This design was run with a modified .lib file in place of the original IHP SG13G2 PDK's. Gate delays, capacitances and power were changed (see the excerpt below), so these are not the results of the original IHP SG13G2. The PDK's .lef, .gds and wire RC files are unchanged.

$ cat config.mk
export PLATFORM = ihp-sg13g2
export DESIGN_NAME = cmd_frame_initiator
export DESIGN_NICKNAME = d
export VERILOG_FILES = /design/src/rtl/sys_cmd_pkg.sv /design/src/rtl/cmd_frame_initiator.sv
export SDC_FILE = /design/constraint.sdc
export NUM_CORES = 1
export LEC_CHECK = 0
export BUFFER_PORTS_ARGS = -buffer_cell sg13g2_buf_2
export CAP_MARGIN = 10
export CORE_UTILIZATION = 50
export CTS_CLUSTER_DIAMETER = 100
export DETAILED_ROUTE_END_ITERATION = 6
export GPL_ROUTABILITY_DRIVEN = 0
export LIB_FILES = /design/modified/sg13g2_stdcell_typ_1p20V_25C.lib
export PLACE_DENSITY = 0.76
export SLEW_MARGIN = 20
export SYNTH_ARGS = -nofsm -noshare
export SYNTH_HDL_FRONTEND = slang
export SYNTH_SLANG_ARGS = --single-unit
$ cat constraint.sdc
create_clock -name CLK -period 1.27 [get_ports CLK]
set_clock_uncertainty 0.2 [all_clocks]
set_input_delay 0.1905 -clock CLK [delete_from_list [all_inputs] [get_ports CLK]]
set_output_delay 0.1905 -clock CLK [all_outputs]
set_load 0.02 [all_outputs]
$ cat src/rtl/sys_cmd_pkg.sv
// sys_cmd_pkg: shared frame headers, command encodings, FSM states and frame length for the UART command protocol
package sys_cmd_pkg;
    localparam logic [7:0] RF_WR_CMD   = 8'hAA;
    localparam logic [7:0] RF_RD_CMD   = 8'hBB;
    localparam logic [7:0] ALU_OP_CMD  = 8'hCC;
    localparam logic [7:0] ALU_NOP_CMD = 8'hDD;
    typedef enum logic [1:0] {
        CMD_RF_WR   = 2'b00,
        CMD_RF_RD   = 2'b01,
        CMD_ALU_OP  = 2'b10,
        CMD_ALU_NOP = 2'b11
    } cmd_type_e;
    typedef enum logic [2:0] {
        S_IDLE,
        S_SEND,
        S_WAIT_R0,
        S_WAIT_R1,
        S_DONE
    } state_e;
    function automatic logic [2:0] frame_len(input cmd_type_e t);
        return t == CMD_RF_WR ? 3'd3 : t == CMD_ALU_OP ? 3'd4 : 3'd2;
    endfunction
endpackage

$ cat src/rtl/cmd_frame_initiator.sv
// cmd_frame_initiator: serialises one command into protocol bytes on TX and assembles the RX response
// Ports: CLK/RST (sync, active-high); CMD_* request with valid/ready handshake;
//        TX_P_DATA/TX_DATA_VALID/TX_FULL byte sink; RX_P_DATA/RX_DATA_VALID byte source;
//        RESP_DATA assembled response, CMD_DONE completion pulse, RESP_ERR timeout pulse.
// Optional macro CMD_RESP_TIMEOUT_EN adds a response watchdog; otherwise RESP_ERR is tied 0.
module cmd_frame_initiator
    import sys_cmd_pkg::*;
#(
    parameter int DATA_WIDTH     = 8,
    parameter int ADDRESS_WIDTH  = 4,
    parameter int FUN_WIDTH      = 4,
    parameter int OUT_WIDTH      = 2*DATA_WIDTH,
    parameter int TIMEOUT_CYCLES = 4096
) (
    input  logic                     CLK,
    input  logic                     RST,
    input  logic                     CMD_VALID,
    output logic                     CMD_READY,
    input  logic [1:0]               CMD_TYPE,
    input  logic [ADDRESS_WIDTH-1:0] CMD_ADDR,
    input  logic [DATA_WIDTH-1:0]    CMD_WDATA,
    input  logic [DATA_WIDTH-1:0]    CMD_OP_A,
    input  logic [DATA_WIDTH-1:0]    CMD_OP_B,
    input  logic [FUN_WIDTH-1:0]     CMD_FUN,
    output logic [DATA_WIDTH-1:0]    TX_P_DATA,
    output logic                     TX_DATA_VALID,
    input  logic                     TX_FULL,
    input  logic [DATA_WIDTH-1:0]    RX_P_DATA,
    input  logic                     RX_DATA_VALID,
    output logic [OUT_WIDTH-1:0]     RESP_DATA,
    output logic                     CMD_DONE,
    output logic                     RESP_ERR
);
    state_e                   r_state, w_next;
    cmd_type_e                r_type;
    logic [ADDRESS_WIDTH-1:0] r_addr;
    logic [DATA_WIDTH-1:0]    r_wdata, r_op_a, r_op_b;
    logic [FUN_WIDTH-1:0]     r_fun;
    logic [1:0]               r_idx;
    logic [OUT_WIDTH-1:0]     r_resp;
    logic [DATA_WIDTH-1:0]    w_byte, w_addr_b, w_fun_b;
    logic                     w_xfer, w_last, w_timeout;
    assign w_xfer        = r_state == S_SEND && !TX_FULL;
    assign w_last        = {1'b0, r_idx} == frame_len(r_type) - 3'd1;
    assign w_addr_b      = DATA_WIDTH'(r_addr);
    assign w_fun_b       = DATA_WIDTH'(r_fun);
    assign CMD_READY     = r_state == S_IDLE;
    assign TX_DATA_VALID = r_state == S_SEND;
    assign TX_P_DATA     = r_state == S_SEND ? w_byte : '0;
    assign CMD_DONE      = r_state == S_DONE;
    assign RESP_DATA     = r_resp;
    always_comb begin
        w_byte = '0;
        case (r_type)
            CMD_RF_WR:  w_byte = r_idx == 2'd0 ? DATA_WIDTH'(RF_WR_CMD) : r_idx == 2'd1 ? w_addr_b : r_wdata;
            CMD_RF_RD:  w_byte = r_idx == 2'd0 ? DATA_WIDTH'(RF_RD_CMD) : w_addr_b;
            CMD_ALU_OP: w_byte = r_idx == 2'd0 ? DATA_WIDTH'(ALU_OP_CMD) : r_idx == 2'd1 ? r_op_a :
                                 r_idx == 2'd2 ? r_op_b : w_fun_b;
            default:    w_byte = r_idx == 2'd0 ? DATA_WIDTH'(ALU_NOP_CMD) : w_fun_b;
        endcase
    end
    // RX bytes are only looked at in the WAIT states, so anything arriving
    // during SEND (including on the last transfer cycle) is dropped.
    always_comb begin
        w_next = r_state;
        case (r_state)
            S_IDLE:    w_next = CMD_VALID ? S_SEND : S_IDLE;
            S_SEND:    if (w_xfer && w_last) w_next = r_type == CMD_RF_WR ? S_DONE : S_WAIT_R0;
            S_WAIT_R0: if (RX_DATA_VALID) w_next = r_type == CMD_RF_RD ? S_DONE : S_WAIT_R1;
                       else if (w_timeout) w_next = S_DONE;
            S_WAIT_R1: if (RX_DATA_VALID || w_timeout) w_next = S_DONE;
            default:   w_next = S_IDLE;
        endcase
    end
    always_ff @(posedge CLK) begin
        if (RST) begin
            r_state <= S_IDLE;
            r_type  <= CMD_RF_WR;
            r_addr  <= '0;
            r_wdata <= '0;
            r_op_a  <= '0;
            r_op_b  <= '0;
            r_fun   <= '0;
            r_idx   <= '0;
            r_resp  <= '0;
        end else begin
            r_state <= w_next;
            if (r_state == S_IDLE && CMD_VALID) begin
                r_type  <= cmd_type_e'(CMD_TYPE);
                r_addr  <= CMD_ADDR;
                r_wdata <= CMD_WDATA;
                r_op_a  <= CMD_OP_A;
                r_op_b  <= CMD_OP_B;
                r_fun   <= CMD_FUN;
                r_idx   <= '0;
            end else if (w_xfer) begin
                r_idx <= r_idx + 2'd1;
            end
            // Read responses are a single byte, so the upper half is cleared;
            // ALU responses arrive LSB first and keep the upper half until byte 1.
            if (r_state == S_WAIT_R0 && RX_DATA_VALID)
                r_resp <= r_type == CMD_RF_RD ? OUT_WIDTH'(RX_P_DATA)
                                              : {r_resp[OUT_WIDTH-1:DATA_WIDTH], RX_P_DATA};
            if (r_state == S_WAIT_R1 && RX_DATA_VALID)
                r_resp[OUT_WIDTH-1:DATA_WIDTH] <= RX_P_DATA;
        end
    end
`ifdef CMD_RESP_TIMEOUT_EN
    localparam int CW = $clog2(TIMEOUT_CYCLES);
    logic [CW-1:0] r_cnt;
    logic          r_err;
    logic          w_wait;
    assign w_wait    = r_state == S_WAIT_R0 || r_state == S_WAIT_R1;
    assign w_timeout = w_wait && !RX_DATA_VALID && r_cnt == CW'(TIMEOUT_CYCLES - 1);
    assign RESP_ERR  = r_state == S_DONE && r_err;
    // Held at zero outside the WAIT states, so it is already clear on entry to WAIT_R0.
    always_ff @(posedge CLK) begin
        if (RST) begin
            r_cnt <= '0;
            r_err <= 1'b0;
        end else begin
            r_cnt <= (!w_wait || RX_DATA_VALID) ? '0 : r_cnt + CW'(1);
            r_err <= w_timeout;
        end
    end
`else
    assign w_timeout = 1'b0;
    assign RESP_ERR  = 1'b0;
`endif
endmodule

$ cat ihp-sg13g2_excerpts/config.mk
# Excerpt of ihp-sg13g2/config.mk
# The design's config.mk overrides what is set with ?=.
export DONT_USE_CELLS += \
sg13g2_lgcp_1 \
sg13g2_sighold \
sg13g2_slgcp_1 \
sg13g2_dfrbp_2
export CORE_MARGIN ?= 17.5
export PLACE_DENSITY ?= 0.65
export MIN_ROUTING_LAYER    ?= Metal2
export MAX_ROUTING_LAYER    ?= Metal5
$ cat ihp-sg13g2_excerpts/tech.lef
# Excerpt of ihp-sg13g2/lef/sg13g2_tech.lef
LAYER Metal1
  TYPE ROUTING ;
  DIRECTION HORIZONTAL ;
  PITCH 0.42 ;
  WIDTH 0.16 ;
END Metal1
LAYER Metal2
  TYPE ROUTING ;
  DIRECTION VERTICAL ;
  PITCH 0.48 ;
  WIDTH 0.20 ;
END Metal2
LAYER Metal3
  TYPE ROUTING ;
  DIRECTION HORIZONTAL ;
  PITCH 0.42 ;
  WIDTH 0.20 ;
END Metal3
LAYER Metal4
  TYPE ROUTING ;
  DIRECTION VERTICAL ;
  PITCH 0.48 ;
  WIDTH 0.20 ;
END Metal4
LAYER Metal5
  TYPE ROUTING ;
  DIRECTION HORIZONTAL ;
  PITCH 0.42 ;
  WIDTH 0.20 ;
END Metal5
# Excerpt of ihp-sg13g2/lef/sg13g2_stdcell.lef
SITE CoreSite
  CLASS CORE ;
  SIZE 0.48 BY 3.78 ;
END CoreSite
$ cat ihp-sg13g2_excerpts/setRC.tcl
# Excerpt of ihp-sg13g2/setRC.tcl
# kohm/um and pF/um, for estimates until the routed wires are extracted.
set_layer_rc -layer Metal2 -resistance 2.53519E-03 -capacitance 1.69121E-04
set_layer_rc -layer Metal3 -resistance 1.54329E-03 -capacitance 1.82832E-04
set_layer_rc -layer Metal4 -resistance 6.31424E-04 -capacitance 1.66454E-04
set_layer_rc -layer Metal5 -resistance 6.84051E-04 -capacitance 8.57431E-05
set_wire_rc -signal -resistance 2.07259E-03 -capacitance 1.73072E-04
set_wire_rc -clock -resistance 2.48603E-03 -capacitance 1.44812E-04
$ cat ihp-sg13g2_excerpts/modified/cells.lib
/* modified .lib (not the original values) */
/* An excerpt, not the whole library; the values are the modified ones that the flow read. It holds,
   for a selection of cell families, the type with the most instances after synthesis (run 1). It
   also covers part of the worst setup path after synthesis (run 1). Delay tables are given for some
   arcs of that path, cut to the rows and columns near its slews and loads. Where several tables fit
   an arc's edges, the slowest sets its delay; tables that set no delay on this path are left out.
   The other tables are samples, cut to their first index points. Other cells, attributes and tables
   are omitted. */
/* /design/modified/sg13g2_stdcell_typ_1p20V_25C.lib (modified) */
library (sg13g2_stdcell_typ_1p20V_25C) {
  delay_model : table_lookup;
  capacitive_load_unit (1,pf);
  leakage_power_unit : "1pW";
  time_unit : "1ns";
  voltage_unit : "1V";
  nom_voltage : 1.2;
  power_lut_template (POWER_7x7ds1) {
    variable_1 : input_transition_time;
    variable_2 : total_output_net_capacitance;
  }
  lu_table_template (TIMING_DELAY_7x7ds1) {
    variable_1 : input_net_transition;
    variable_2 : total_output_net_capacitance;
  }
  power_lut_template (passive_POWER_7x1ds1) {
    variable_1 : input_transition_time;
  }
  cell (sg13g2_a21oi_1) {
    area : 9.072;
    cell_leakage_power : 115.622;
    pin (Y) {
      direction : "output";
      function : "!((A1*A2)+B1)";
      max_capacitance : 0.3;
      internal_power () {
        related_pin : "B1";
        rise_power (POWER_7x7ds1) {
          index_1 ("0.0186, 0.0966, 0.174");
          index_2 ("0.001, 0.0234");
          values ( \
            "0.00213864, 0.00256534", \
            "0.00208195, 0.00232801", \
            "0.00222881, 0.00225501" \
          );
        }
      }
    }
    pin (A1) {
      direction : "input";
      capacitance : 0.00373726;
    }
    pin (A2) {
      direction : "input";
      capacitance : 0.00378137;
    }
    pin (B1) {
      direction : "input";
      capacitance : 0.00356908;
    }
  }
  cell (sg13g2_a221oi_1) {
    area : 14.5152;
    pin (Y) {
      direction : "output";
      function : "!((A1*A2)+(B1*B2)+C1)";
      max_capacitance : 0.3;
      timing () {
        related_pin : "B1";
        timing_sense : negative_unate;
        timing_type : combinational;
        when : "(A1 * !A2 * B2 * !C1)";
        cell_rise (TIMING_DELAY_7x7ds1) {
          index_1 ("0.0186, 0.0966, 0.174");
          index_2 ("0.001, 0.0234");
          values ( \
            "0.0849377, 0.263646", \
            "0.108673, 0.290096", \
            "0.126012, 0.313206" \
          );
        }
      }
    }
    pin (A1) {
      direction : "input";
      capacitance : 0.00367852;
    }
    pin (A2) {
      direction : "input";
      capacitance : 0.00372306;
    }
    pin (B1) {
      direction : "input";
      capacitance : 0.00362642;
    }
    pin (B2) {
      direction : "input";
      capacitance : 0.00374553;
    }
    pin (C1) {
      direction : "input";
      capacitance : 0.00354132;
    }
  }
  cell (sg13g2_a22oi_1) {
    area : 10.8486;
    pin (Y) {
      direction : "output";
      function : "!((A1*A2)+(B1*B2))";
      max_capacitance : 0.3;
      timing () {
        related_pin : "B2";
        timing_sense : negative_unate;
        timing_type : combinational;
        when : "(A1 * !A2)";
        cell_fall (TIMING_DELAY_7x7ds1) {
          index_1 ("0.0186, 0.0966");
          index_2 ("0.001, 0.0234");
          values ( \
            "0.0307964, 0.114372", \
            "0.0532668, 0.151673" \
          );
        }
      }
    }
    pin (A1) {
      direction : "input";
      capacitance : 0.00384848;
    }
    pin (A2) {
      direction : "input";
      capacitance : 0.00383866;
    }
    pin (B1) {
      direction : "input";
      capacitance : 0.00376696;
    }
    pin (B2) {
      direction : "input";
      capacitance : 0.00373908;
    }
  }
  cell (sg13g2_and2_1) {
    area : 9.072;
    cell_leakage_power : 188.526;
    pin (X) {
      direction : "output";
      function : "(A*B)";
      max_capacitance : 0.3;
      timing () {
        related_pin : "A";
        timing_sense : positive_unate;
        timing_type : combinational;
        cell_rise (TIMING_DELAY_7x7ds1) {
          index_1 ("0.0186, 0.0966, 0.174");
          index_2 ("0.001, 0.0234, 0.039");
          values ( \
            "0.0344747, 0.0702426, 0.0929682", \
            "0.0512133, 0.0874874, 0.110173", \
            "0.0621977, 0.0989014, 0.121705" \
          );
        }
      }
    }
    pin (A) {
      direction : "input";
      capacitance : 0.00310192;
    }
    pin (B) {
      direction : "input";
      capacitance : 0.00309407;
    }
  }
  cell (sg13g2_buf_1) {
    area : 7.2576;
    cell_leakage_power : 200.777;
    pin (X) {
      direction : "output";
      function : "A";
      max_capacitance : 0.3;
    }
    pin (A) {
      direction : "input";
      capacitance : 0.00190125;
    }
  }
  cell (sg13g2_buf_2) {
    area : 9.072;
    pin (X) {
      direction : "output";
      function : "A";
      max_capacitance : 0.6;
      timing () {
        related_pin : "A";
        timing_sense : positive_unate;
        timing_type : combinational;
        cell_fall (TIMING_DELAY_7x7ds1) {
          index_1 ("0.0186, 0.0966, 0.174");
          index_2 ("0.001, 0.0468");
          values ( \
            "0.0579953, 0.11644", \
            "0.0924623, 0.152142", \
            "0.115123, 0.176612" \
          );
        }
      }
    }
    pin (A) {
      direction : "input";
      capacitance : 0.00220018;
    }
  }
  cell (sg13g2_dfrbpq_1) {
    area : 48.9888;
    cell_leakage_power : 561.568;
    pin (Q) {
      direction : "output";
      function : "IQ";
      max_capacitance : 0.3;
      timing () {
        related_pin : "CLK";
        timing_sense : non_unate;
        timing_type : rising_edge;
        cell_fall (TIMING_DELAY_7x7ds1) {
          index_1 ("0.0186, 0.0966");
          index_2 ("0.001, 0.0234");
          values ( \
            "0.104914, 0.1422", \
            "0.130488, 0.16786" \
          );
        }
      }
    }
    pin (CLK) {
      direction : "input";
      capacitance : 0.00299125;
      internal_power () {
        rise_power (passive_POWER_7x1ds1) {
          index_1 ("0.0186, 0.0966");
          values ( \
            "0.00673855, 0.0065029" \
          );
        }
      }
    }
    pin (D) {
      direction : "input";
      capacitance : 0.00153319;
    }
    pin (RESET_B) {
      direction : "input";
      capacitance : 0.00549359;
    }
    ff (IQ,IQN) {
      clear : "RESET_B'";
      clocked_on : "CLK";
      next_state : "D";
    }
  }
  cell (sg13g2_inv_1) {
    area : 5.4432;
    cell_leakage_power : 98.915;
    pin (Y) {
      direction : "output";
      function : "!(A)";
      max_capacitance : 0.3;
      timing () {
        related_pin : "A";
        timing_sense : negative_unate;
        timing_type : combinational;
        cell_rise (TIMING_DELAY_7x7ds1) {
          index_1 ("0.0186, 0.0966");
          index_2 ("0.001, 0.0234, 0.039");
          values ( \
            "0.0195365, 0.0806521, 0.12173", \
            "0.0378417, 0.12101, 0.163725" \
          );
        }
      }
    }
    pin (A) {
      direction : "input";
      capacitance : 0.00364166;
    }
  }
  cell (sg13g2_nand2_1) {
    area : 7.2576;
    cell_leakage_power : 94.2449;
    pin (Y) {
      direction : "output";
      function : "!(A*B)";
      max_capacitance : 0.3;
      internal_power () {
        related_pin : "B";
        rise_power (POWER_7x7ds1) {
          index_1 ("0.0186, 0.0966, 0.174");
          index_2 ("0.001, 0.0234, 0.039");
          values ( \
            "0.00115089, 0.00123794, 0.00122338", \
            "0.00106088, 0.00115762, 0.00116069", \
            "0.00112952, 0.00112124, 0.00114313" \
          );
        }
      }
    }
    pin (A) {
      direction : "input";
      capacitance : 0.00354969;
    }
    pin (B) {
      direction : "input";
      capacitance : 0.00366309;
    }
  }
  cell (sg13g2_nand2b_1) {
    area : 9.072;
    pin (Y) {
      direction : "output";
      function : "!(!A_N*B)";
      max_capacitance : 0.3;
      timing () {
        related_pin : "A_N";
        timing_sense : positive_unate;
        timing_type : combinational;
        cell_fall (TIMING_DELAY_7x7ds1) {
          index_1 ("0.0186, 0.0966");
          index_2 ("0.001, 0.0234");
          values ( \
            "0.0557588, 0.141231", \
            "0.0844237, 0.170423" \
          );
        }
      }
    }
    pin (A_N) {
      direction : "input";
      capacitance : 0.00275788;
    }
    pin (B) {
      direction : "input";
      capacitance : 0.00372121;
    }
  }
  cell (sg13g2_nor2b_1) {
    area : 9.072;
    cell_leakage_power : 175.848;
    pin (Y) {
      direction : "output";
      function : "!(A+!B_N)";
      max_capacitance : 0.3;
      timing () {
        related_pin : "A";
        timing_sense : negative_unate;
        timing_type : combinational;
        cell_rise (TIMING_DELAY_7x7ds1) {
          index_1 ("0.0186, 0.0966");
          index_2 ("0.001, 0.0234");
          values ( \
            "0.0204868, 0.097491", \
            "0.0337874, 0.117949" \
          );
        }
      }
    }
    pin (A) {
      direction : "input";
      capacitance : 0.00271884;
    }
    pin (B_N) {
      direction : "input";
      capacitance : 0.00210731;
    }
  }
  cell (sg13g2_o21ai_1) {
    area : 9.072;
    cell_leakage_power : 193.759;
    pin (Y) {
      direction : "output";
      function : "!((A1+A2)*B1)";
      max_capacitance : 0.3;
      timing () {
        related_pin : "A1";
        timing_sense : negative_unate;
        timing_type : combinational;
        cell_rise (TIMING_DELAY_7x7ds1) {
          index_1 ("0.0186, 0.0966");
          index_2 ("0.001, 0.0234");
          values ( \
            "0.0507995, 0.169957", \
            "0.0724647, 0.194584" \
          );
        }
      }
    }
    pin (A1) {
      direction : "input";
      capacitance : 0.00401214;
    }
    pin (A2) {
      direction : "input";
      capacitance : 0.00397531;
    }
    pin (B1) {
      direction : "input";
      capacitance : 0.00381946;
    }
  }
  cell (sg13g2_or2_1) {
    area : 9.072;
    cell_leakage_power : 203.364;
    pin (X) {
      direction : "output";
      function : "(A+B)";
      max_capacitance : 0.3;
      timing () {
        related_pin : "A";
        timing_sense : positive_unate;
        timing_type : combinational;
        cell_rise (TIMING_DELAY_7x7ds1) {
          index_1 ("0.0186, 0.0966");
          index_2 ("0.001, 0.0234, 0.039");
          values ( \
            "0.054112, 0.117447, 0.159143", \
            "0.0897892, 0.153627, 0.195373" \
          );
        }
      }
    }
    pin (A) {
      direction : "input";
      capacitance : 0.0029625;
    }
    pin (B) {
      direction : "input";
      capacitance : 0.00275654;
    }
  }
  cell (sg13g2_tiehi) {
    area : 7.2576;
    cell_leakage_power : 60.9694;
    pin (L_HI) {
      direction : "output";
      function : "1";
    }
  }
  cell (sg13g2_xnor2_1) {
    area : 14.5152;
    cell_leakage_power : 294.098;
    pin (Y) {
      direction : "output";
      function : "!(A^B)";
      max_capacitance : 0.3;
      timing () {
        related_pin : "A";
        timing_sense : non_unate;
        timing_type : combinational;
        cell_rise (TIMING_DELAY_7x7ds1) {
          index_1 ("0.0186, 0.0966");
          index_2 ("0.001, 0.0234");
          values ( \
            "0.0402531, 0.137947", \
            "0.060634, 0.161751" \
          );
        }
      }
    }
    pin (A) {
      direction : "input";
      capacitance : 0.00517205;
    }
    pin (B) {
      direction : "input";
      capacitance : 0.00468125;
    }
  }
}
Results with the modified .lib:
The excerpt's cells in the synthesized netlist (run 1)
{"cell": "nand2_1", "count": 98, "area_um2": 711.2}
{"cell": "a21oi_1", "count": 67, "area_um2": 607.8}
{"cell": "dfrbpq_1", "count": 55, "area_um2": 2694.4}
{"cell": "o21ai_1", "count": 14, "area_um2": 127.0}
{"cell": "nor2b_1", "count": 11, "area_um2": 99.8}
{"cell": "buf_1", "count": 9, "area_um2": 65.3}
{"cell": "nand2b_1", "count": 8, "area_um2": 72.6}
{"cell": "inv_1", "count": 8, "area_um2": 43.5}
{"cell": "a22oi_1", "count": 5, "area_um2": 54.2}
{"cell": "buf_2", "count": 5, "area_um2": 45.4}
{"cell": "a221oi_1", "count": 4, "area_um2": 58.1}
{"cell": "or2_1", "count": 4, "area_um2": 36.3}
{"cell": "xnor2_1", "count": 3, "area_um2": 43.5}
{"cell": "and2_1", "count": 3, "area_um2": 27.2}
{"cell": "tiehi", "count": 1, "area_um2": 7.3}
{"cell": "types not in the excerpt (16)", "count": 49, "area_um2": 620.5}
{"cell": "total", "count": 344, "area_um2": 5314.2}

Worst setup path after synthesis (run 1), arc by arc
No wires, ideal clock.
{"block": "synth_launch", "path_kind": "register to output", "launch_clk_at_ns": 0.0000}
{"cell": "dfrbpq_1", "pins": "CLK to Q", "edge_in_out": "rise to fall", "in_slew_ns": 0.0000, "output_load_pF": 0.0022, "arc_delay_ns": 0.1008}
{"cell": "buf_2", "pins": "A to X", "edge_in_out": "fall to fall", "in_slew_ns": 0.0121, "output_load_pF": 0.0219, "arc_delay_ns": 0.0817}
{"cell": "buf_2", "pins": "A to X", "edge_in_out": "fall to fall", "in_slew_ns": 0.0435, "output_load_pF": 0.0312, "arc_delay_ns": 0.1077}
{"cell": "nor2b_1", "pins": "A to Y", "edge_in_out": "fall to rise", "in_slew_ns": 0.0568, "output_load_pF": 0.0077, "arc_delay_ns": 0.0512}
{"cell": "a22oi_1", "pins": "B2 to Y", "edge_in_out": "rise to fall", "in_slew_ns": 0.0508, "output_load_pF": 0.0027, "arc_delay_ns": 0.0470}
{"cell": "nand2b_1", "pins": "A_N to Y", "edge_in_out": "fall to fall", "in_slew_ns": 0.0431, "output_load_pF": 0.0036, "arc_delay_ns": 0.0748}
{"cell": "a221oi_1", "pins": "B1 to Y", "edge_in_out": "fall to rise", "in_slew_ns": 0.0376, "output_load_pF": 0.0200, "arc_delay_ns": 0.2428}
{"block": "synth_capture", "t_arrival_ns": 0.7060, "required_ns": 0.8795, "path_slack_ns": 0.1735}

Results with the modified .lib:
==> impl_metrics.tcl, run 1 <==
set metrics [dict create \
    htreeDepth 3 \
    grt_max_degree 9 \
    fp.coreArea_mm2 0.0101 \
    final_area_mm2 0.00761 \
    power.density_mw_per_mm2 356 \
    grt_pass1_vias 3051 \
    reg2reg_from "r_state[1]" \
    setup.worst_path.end "TX_P_DATA[0]" \
    finalCriticalPeriod_ns 1.30 \
    synth-seq-cells 55 \
    cts_tree "done" \
    initial_core_util_pct 52.6 \
    die-area_mm2 0.0191 \
    tap-cell-count 0 \
    cts_num_sinks 55 \
    cp_max_fo 7 \
    firstDrtPassIters 4 \
    mostFrequentLayoutCells "97 x nand2_1, 74 x buf_2, 62 x a21oi_1" \
    row_count 26 \
    diodes 0 \
    yosysUniqueCellTypes 31 \
    start_kind "flop" \
    die_y_um 138 \
    fin_nets 603 \
    layout_setup_ws_ns -0.0268 \
    drv_fanout 0 \
    dpl-instance-area_mm2 0.00634 \
    violations "setup timing" \
    vias 2988 \
    routed_wl_um 12400 \
    cp.required_ns 0.88 \
    rsz0062_at_grt "yes" \
    critPathCaptureType "primary output" \
    ys_seq_area_share_pct 50.7 \
    post-route-period-util_pct 102 \
    postSynthCellCount 344 \
    r2r-end "r_wdata[7]" \
    chipWidth_um 138 \
    clock_path_buffers 2 \
    p_leak_nw 264 \
    grt_util_all_layers_pct 8.80 \
    hold_violations 0 \
    min_from "r_fun[1]" \
    final_common_cell "nand2_1" \
    cts_root_buf "buf_4" \
    path_class "reg -> out" \
    reg2reg_slack_ns 0.14 \
    io_pins 75 \
    clock_latency_ns 0.21 \
    io_buffer_count 73 \
    place_worst_setup_slack_ns 0.114 \
    maxSlewViolCount 0 \
    syn_area_mm2 0.00531 \
    vdd_ir_drop_max_v 0.00402 \
    cp-startpoint "r_idx[1]" \
    grt-ovfl-total 0 \
    hold_class "reg -> reg" \
    cts.reportedPaths.clkPinSlew_ns 0.05 \
    worst-endpoint-arrival_ns 0.91 \
    r2r_cells 6 \
    status "finished with violations" \
    yosysWarnings 1 \
    grt_pass1_wl_um 19300 \
    vias_per_cell 5.38 \
    fin_setup_tns_ns -0.0694 \
    synth_ff_type "dfrbpq_1" \
    setup_viol 5 \
    dp_hpwl_um 8930 \
    drc 0 \
    fmax_mhz 771 \
    finalPower_mw 2.71 \
    relSlewSlack_pct 92.6 \
    wl_per_cell_um 22.4 \
    ant_nets 0 \
    syn_avg_cell_area_um2 15.4 \
    cts_buffers 9 \
    drive_above_1_share_pct 22.2 \
    area.growth.synth_to_final_pct 43.2 \
    drv_cap 0 \
    drt-initial-drc-count 312 \
    worst_pin_slew_ns 0.185 \
    antenna_found_initial 0 \
]
## power by group
| part | internal, mW | total (mW) | switching (mW) |
|---|---|---|---|
| Sequential | 1.51 | 1.57 | 0.0610 |
| Combinational | 0.216 | 0.600 | 0.384 |
| Clock | 0.160 | 0.536 | 0.376 |
## worst min-delay path by stage
stage,endpoint,depth (start not counted)
floorplan,r_state[2],1
global placement,RESP_DATA[3],2
detailed placement,RESP_DATA[13],2
CTS,RESP_DATA[13],2
global route,r_wdata[7],2
finish,r_fun[1],2
## sequential cells by signal, summed over array words and instances, names as in the netlist
name and cells:
r_addr 4, RESP_DATA 16, r_op_b 8, r_idx 2, r_fun 4, r_type 2, r_op_a 8, r_wdata 8
r_state 3
## metal layers
metal | track usage (%) | wire (um) | up-vias | part of all wire (%)
Metal1 | - | - | 1555 | -
Metal2 | 23.2 | 6770 | 1318 | 55
Metal3 | 13.0 | 4980 | 115 | 40
Metal4 | 0.268 | 665 | 0 | 5.4
Metal5 | 0 | 0 | - | 0
## layout make-up
type	instances	area, um^2
sequential	55	2710
timing repair buffer	172	2010
fill	441	2490
clock buffer	10	145
multi-input combinational	253	2280
inverter	9	58.1
tie	56	406
## per-stage QoR
stage | hold slack (ns) | instances | utilization (%)
2_1_floorplan | -0.00850 | 398 | -
3_3_place_gp | 0.0114 | 484 | 62.8
3_5_place_dp | 0.0140 | 484 | 62.8
4_1_cts | 0.0237 | 549 | 73.4
5_1_grt | 0.0363 | 555 | 75.4
6_report | 0.0232 | 555 | 75.4
## logic make-up (layout without fill, tap and decap cells)
family / count (synthesis) / after routing / share of synthesized area (%)
flip-flops: 55 / 55 / 50.7
AO/OA/AOI/OAI: 97 / 97 / 17.6
AND/OR/NAND/NOR: 153 / 153 / 23.6
XOR/XNOR: 3 / 3 / 0.819
buffers and inverters: 34 / 191 / 6.97
other: 2 / 56 / 0.273
## critical path, stage by stage, from the launching register on
cell	delay [ns]
dfrbpq_2	0.16
buf_2	0.08
nor2b_2	0.09
o21ai_1	0.07
a21o_1	0.12
a21oi_1	0.07
buf_2	0.11
## synth_stat cells, types with 4 or more instances
library cell / number / area share [%]
nand2_1: 98 / 13
a221oi_1: 4 / 1.1
buf_8: 5 / 2.2
a22oi_1: 5 / 1.0
nor2_1: 4 / 0.55
or2_1: 4 / 0.68
nor3_1: 9 / 1.5
buf_1: 9 / 1.2
nor2b_1: 11 / 1.9
a21oi_1: 67 / 11
dfrbpq_1: 55 / 51
nand2b_1: 8 / 1.4
o21ai_1: 14 / 2.4
inv_1: 8 / 0.82
a21o_1: 7 / 1.7
buf_4: 6 / 1.6
buf_2: 5 / 0.85
## repair_timing
action	CTS	global route
gates resized for setup	25	18
setup endpoints to repair	8	9
hold endpoints to repair	53	0
hold buffers	45	0
setup buffers	10	6
pin swaps	5	7
(Power assumes the default switching activity.)
==> run 2, diff against run 1 <==
--- a/config.mk
+++ b/config.mk
@@ -5,14 +5,17 @@
 export SDC_FILE = /design/constraint.sdc
 export NUM_CORES = 1
 export LEC_CHECK = 0
+export ABC_AREA = 1
 export BUFFER_PORTS_ARGS = -buffer_cell sg13g2_buf_2
 export CAP_MARGIN = 10
-export CORE_UTILIZATION = 50
+export CELL_PAD_IN_SITES_DETAIL_PLACEMENT = 0
+export CELL_PAD_IN_SITES_GLOBAL_PLACEMENT = 1
+export CORE_UTILIZATION = 44
 export CTS_CLUSTER_DIAMETER = 100
 export DETAILED_ROUTE_END_ITERATION = 6
 export GPL_ROUTABILITY_DRIVEN = 0
 export LIB_FILES = /design/modified/sg13g2_stdcell_typ_1p20V_25C.lib
-export PLACE_DENSITY = 0.76
+export PLACE_DENSITY_LB_ADDON = 0.1
 export SLEW_MARGIN = 20
 export SYNTH_ARGS = -nofsm -noshare
 export SYNTH_HDL_FRONTEND = slang
Results with the modified .lib:
==> impl_metrics.tcl, run 2 <==
set metrics [dict create \
    status "complete, no violations" \
    synth-seq-cells 55 \
    intPower_mw 2.55 \
    cts.reportedPaths.clkPinSlew_ns 0.05 \
    power.density_mw_per_mm2 515 \
    fmax_mhz 819 \
    wl_per_cell_um 19.7 \
    finalCriticalPeriod_ns 1.22 \
    drt-initial-drc-count 90 \
    worst_pin_slew_ns 0.203 \
    power_frac_comb_pct 39.0 \
    tap-cell-count 0 \
    yosysWarnings 1 \
    grt_pass1_wl_um 18800 \
    cp.required_ns 1.22 \
    dp_hpwl_um 9160 \
    io_buffer_count 73 \
    grt-ovfl-total 0 \
    drive_above_1_share_pct 29.0 \
    path_class "reg -> reg" \
    reg2reg_slack_ns 0.05 \
    grt_pass1_vias 3045 \
    firstDrtPassIters 4 \
    largest_reg_flops 16 \
    chipWidth_um 151 \
    swShare_pct 38.8 \
    drc 0 \
    setup_viol 0 \
    area.growth.synth_to_final_pct 35.9 \
    hold_class "reg -> reg" \
    diodes 0 \
    vdd_ir_drop_max_v 0.00630 \
    yosysMostFrequentCell "nor2_1" \
    start_kind "flop" \
    ys_seq_area_share_pct 45.3 \
    worst-endpoint-arrival_ns 1.17 \
    cts_tree "done" \
    mostFrequentLayoutCells "108 x nor2_1, 80 x buf_2, 58 x nor2b_1" \
    drv_cap 0 \
    p_switching_mw 1.62 \
    antenna_found_initial 0 \
    final_common_cell "nor2_1" \
    fillers 742 \
    grt_max_degree 9 \
    seqPwrFrac_pct 47.9 \
    cp_max_fo 8 \
    maxSlewViolCount 0 \
    yosys-top-cells-area "dfrbpq_1 45%, nor2_1 14%, nor3_2 9.6%, nor2b_1 8.9%, nor3_1 4.0%" \
    die-area_mm2 0.0229 \
    critPathCaptureType "flop" \
    synth_ff_type "dfrbpq_1" \
    clkPwrFrac_pct 13.1 \
    cts_num_sinks 55 \
    fp.coreArea_mm2 0.0131 \
    yosysUniqueCellTypes 27 \
    initial_core_util_pct 45.3 \
    hold_violations 0 \
    syn_avg_cell_area_um2 15.4 \
    synth_top_area_share_pct 45.3 \
    routed_wl_um 11900 \
    fin_nets 651 \
    cts_buffers 9 \
    ant_nets 0 \
    vias 2941 \
    synthTopCellsByCount "114 x nor2_1, 58 x nor2b_1, 55 x dfrbpq_1, 35 x nor3_2, 26 x nor3_1" \
    dpl-instance-area_mm2 0.00682 \
    relSlewSlack_pct 91.9 \
    die_y_um 151 \
    cts_root_buf "buf_4" \
    fin_setup_tns_ns 0 \
    io_pins 75 \
    drv_fanout 0 \
    clock_path_buffers 2 \
    grt_util_all_layers_pct 7.10 \
    postSynthCellCount 385 \
    clock_latency_ns 0.22 \
    syn_area_mm2 0.00594 \
    final_area_mm2 0.00808 \
    htreeDepth 3 \
    post-route-period-util_pct 96.2 \
    p_leak_nw 423 \
    vias_per_cell 4.88 \
    row_count 30 \
    synth_area_leader_cell "dfrbpq_1" \
]
[run 2: changes by cell type after synthesis, moves of 7 or more]
cell      change
inv_1         +7
o21ai_1      -13
nand2_1      -88
nor2b_1      +47
nor3_1       +17
nand2b_1      -8
and2_1        +7
nor3_2       +33
a21oi_1      -63
nor2_2       +13
nor2_1      +110
a21o_1        -7
[run 2: logic make-up after synthesis]
family,synth area share (%)
other,0.244
AO/OA/AOI/OAI,1.50
AND/OR/NAND/NOR,43.8
flip-flops,45.3
buffers and inverters,8.85
XOR/XNOR,0.244
[run 2: worst paths after layout]
check,startpoint,endpoint,cells after the start
setup reg to reg,r_state[0],r_wdata[2],7
setup / recovery,r_state[0],r_wdata[2],7
hold / removal,RESP_DATA[0],RESP_DATA[0],2
hold reg to reg,RESP_DATA[0],RESP_DATA[0],2
[run 2: layout make-up]
cell class                 instances  area [um^2]  share of cell area, %
clock buffer                      10          145                   1.80
inverter                          22          149                   1.84
multi-input combinational        287         2740                   33.9
sequential                        55         2710                   33.5
tie                               56          406                   5.03
timing repair buffer             173         1930                   23.9
[run 2: routing by layer]
metal	up-vias	wire length, um	global-route usage (%)
Metal1	1634	-	-
Metal3	29	5260	11.3
Metal5	-	14	0
Metal2	1276	6490	17.9
Metal4	2	119	0
[run 2: per-stage QoR]
stage               power, mW  std cells  hold slack, ns  worst slack, ns  utilization [%]
detailed placement       3.45        520         -0.0153            0.189             52.0
global route             4.53        603         0.00359          -0.0160             61.6
CTS                      4.11        582         0.00183          0.00170             59.7
finish                   4.16        603        0.000172           0.0487             61.6
global placement         3.43        520         -0.0169            0.205             52.0
floorplan                3.14        439         -0.0130            0.293                -
[run 2: critical path: stages, from the launching register on]
cell and delay, ns:
dfrbpq_2 0.14, buf_1 0.08, nor3_2 0.06, and2_2 0.10
buf_4 0.13, nor2b_1 0.07, nor3_2 0.02, dlygate4sd3_1 0.35
[run 2: repair_timing]
action	4_1_cts	5_1_grt
hold buffers	52	0
setup endpoints to repair	8	12
endpoints found under the hold margin	55	0
gates resized for setup	7	22
pin swaps	0	5
setup buffers	0	21
[run 2: power groups by stage]
stage          clock network, mW  logic [mW]  registers, mW
2_1_floorplan                  0        1.20           1.95
3_3_place_gp                   0        1.42           2.01
3_5_place_dp                   0        1.43           2.02
4_1_cts                    0.578        1.53           2.00
5_1_grt                    0.636        1.85           2.04
6_report                   0.545        1.62           1.99
==> run 3, diff against run 2 <==
--- a/config.mk
+++ b/config.mk
@@ -11,7 +11,8 @@
 export CELL_PAD_IN_SITES_DETAIL_PLACEMENT = 0
 export CELL_PAD_IN_SITES_GLOBAL_PLACEMENT = 1
 export CORE_UTILIZATION = 44
-export CTS_CLUSTER_DIAMETER = 100
+export CTS_BUF_LIST = sg13g2_buf_8
+export CTS_CLUSTER_DIAMETER = 150
 export DETAILED_ROUTE_END_ITERATION = 6
 export GPL_ROUTABILITY_DRIVEN = 0
 export LIB_FILES = /design/modified/sg13g2_stdcell_typ_1p20V_25C.lib
Results with the modified .lib:
==> impl_metrics.tcl, run 3 (synthesis gave the netlist of run 2 again) <==
set metrics [dict create \
    status "complete, no violations" \
    final_common_cell "nor2_1" \
    cp.depth 9 \
    fin_util_pct 60.3 \
    die-area_mm2 0.0229 \
    area.growth.synth_to_final_pct 33.2 \
    grt_util_all_layers_pct 7.16 \
    power.density_mw_per_mm2 535 \
    cts.reportedPaths.clkPinSlew_ns 0.03 \
    path_class "reg -> reg" \
    grt_use_metal4_pct 0 \
    worst-endpoint-arrival_ns 1.09 \
    ant_nets 0 \
    routed_wl_um 11800 \
    mostFrequentLayoutCells "111 x nor2_1, 79 x buf_2, 58 x nor2b_1" \
    critical_path.top_delay_family "buffers and inverters" \
    critPathCaptureType "flop" \
    setup_viol 0 \
    grt-ovfl-total 0 \
    diodes 0 \
    post-route-period-util_pct 95.0 \
    r2r_cells 9 \
    cp.required_ns 1.15 \
    grt_pass1_wl_um 19000 \
    row_count 30 \
    drt-initial-drc-count 81 \
    fin_nets 632 \
    io_buffer_count 73 \
    drv_fanout 0 \
    grt_max_degree 9 \
    worst_pin_slew_ns 0.197 \
    drive_above_1_share_pct 27.2 \
    drc 0 \
    grt.busiest_layer "Metal2" \
    vias 2860 \
    chipWidth_um 151 \
    setup.worst_path.end "RESP_DATA[4]" \
    die_y_um 151 \
    grtUsagemetal2_pct 18.3 \
    cpPeakStageDelay_ns 0.36 \
    worst_path_max_delay_cell "dlygate4sd3_1" \
    reg2reg_slack_ns 0.06 \
    vdd_ir_drop_max_v 0.00779 \
    cts_tree "done" \
    largest_reg_flops 16 \
    hold-worst-slack_ns 0.00309 \
    cts_num_sinks 55 \
    initial_core_util_pct 45.3 \
    p_leak_nw 429 \
    wl_per_cell_um 20.3 \
    crit_chain "inv_2, nand2_2, nor2b_2, inv_1, nor2_2, inv_4, nor2_1, nor3_1, dlygate4sd3_1" \
    maxSlewViolCount 0 \
    firstDrtPassIters 4 \
    fp.coreArea_mm2 0.0131 \
    cts_root_buf "buf_8" \
    drv_cap 0 \
    grt_pass1_vias 3042 \
    metal3_usage_pct 11.2 \
    start_kind "flop" \
    htreeDepth 3 \
    vias_per_cell 4.90 \
    fmax_mhz 829 \
    relSlewSlack_pct 92.1 \
    clock_latency_ns 0.16 \
    cp-startpoint "r_state[2]" \
    reg2reg_from "r_state[2]" \
    cp.buffers_inverters 4 \
    cts_buffers 9 \
    finalCriticalPeriod_ns 1.21 \
    hold_class "reg -> reg" \
    io_pins 75 \
    tap-cell-count 0 \
    dp_hpwl_um 9160 \
    hold_violations 0 \
    clock_path_buffers 2 \
    cp_max_fo 6 \
    antenna_found_initial 0 \
    r2r-end "RESP_DATA[4]" \
]
[run 3: cell count changes in the layout (fill, tap and decap cells not counted), sizes merged]
cell | before | now
inv | 22 | 23
dlygate4sd3 | 52 | 51
buf | 131 | 112
[run 3: metal layers]
metal	vias up	routed length [um]	part of all wire, %
Metal1	1597	-	-
Metal2	1238	6450	54
Metal3	25	5260	44
Metal4	0	125	1.1
Metal5	-	0	0
[run 3: layout make-up]
class | instances | area, um^2
fillers | 752 | 5200
multi-input cells | 287 | 2720
flip-flops and latches | 55 | 2700
repair buffers | 154 | 1730
tie cells | 56 | 406
clock buffers | 9 | 212
inverters | 22 | 142
clock inverters | 1 | 5.44
[run 3: worst min path at each step]
| stage | slack, ns | end | start | cells past startpoint |
|---|---|---|---|---|
| final | 0.003 | r_fun[1] | r_fun[1] | 2 |
| after detailed placement | -0.02 | RESP_DATA[7] | RESP_DATA[7] | 2 |
| after floorplan | -0.01 | r_addr[0] | r_addr[0] | 2 |
| after global routing | 0.01 | r_fun[1] | r_fun[1] | 2 |
| after CTS | 0.004 | r_op_b[5] | r_op_b[5] | 2 |
| after global placement | -0.02 | RESP_DATA[4] | RESP_DATA[4] | 2 |
[run 3: metrics by stage]
step                instance area, um^2  std cells  setup WS [ns]  total power [mW]  setup TNS [ns]
finish                             7920        584         0.0634              4.24               0
global route                       7920        584       -0.00473              4.59        -0.00856
CTS                                7870        581        0.00139              4.27               0
detailed placement                 6820        520          0.189              3.45               0
global placement                   6820        520          0.205              3.43               0
floorplan                          6330        439          0.293              3.14               0
[run 3: worst reg2reg max path, stage delays in order, from the launching register on]
cell and delay [ns]:
dfrbpq_1 0.15, inv_2 0.04, nand2_2 0.06, nor2b_2 0.04
inv_1 0.05, nor2_2 0.11, inv_4 0.06, nor2_1 0.03
nor3_1 0.02, dlygate4sd3_1 0.36
[run 3: timing repair]
action                                  in CTS  in global routing
hold buffers                                51                  0
hold endpoints to repair                    50                  0
setup buffers                                0                  3
endpoints found under the setup margin       0                 12
gates resized for setup                      0                  9
[run 3: power by group]
group | total, mW | switching [mW] | internal (mW)
sequential | 2.00 | 0.205 | 1.79
clock | 0.713 | 0.423 | 0.290
combinational | 1.52 | 0.990 | 0.533
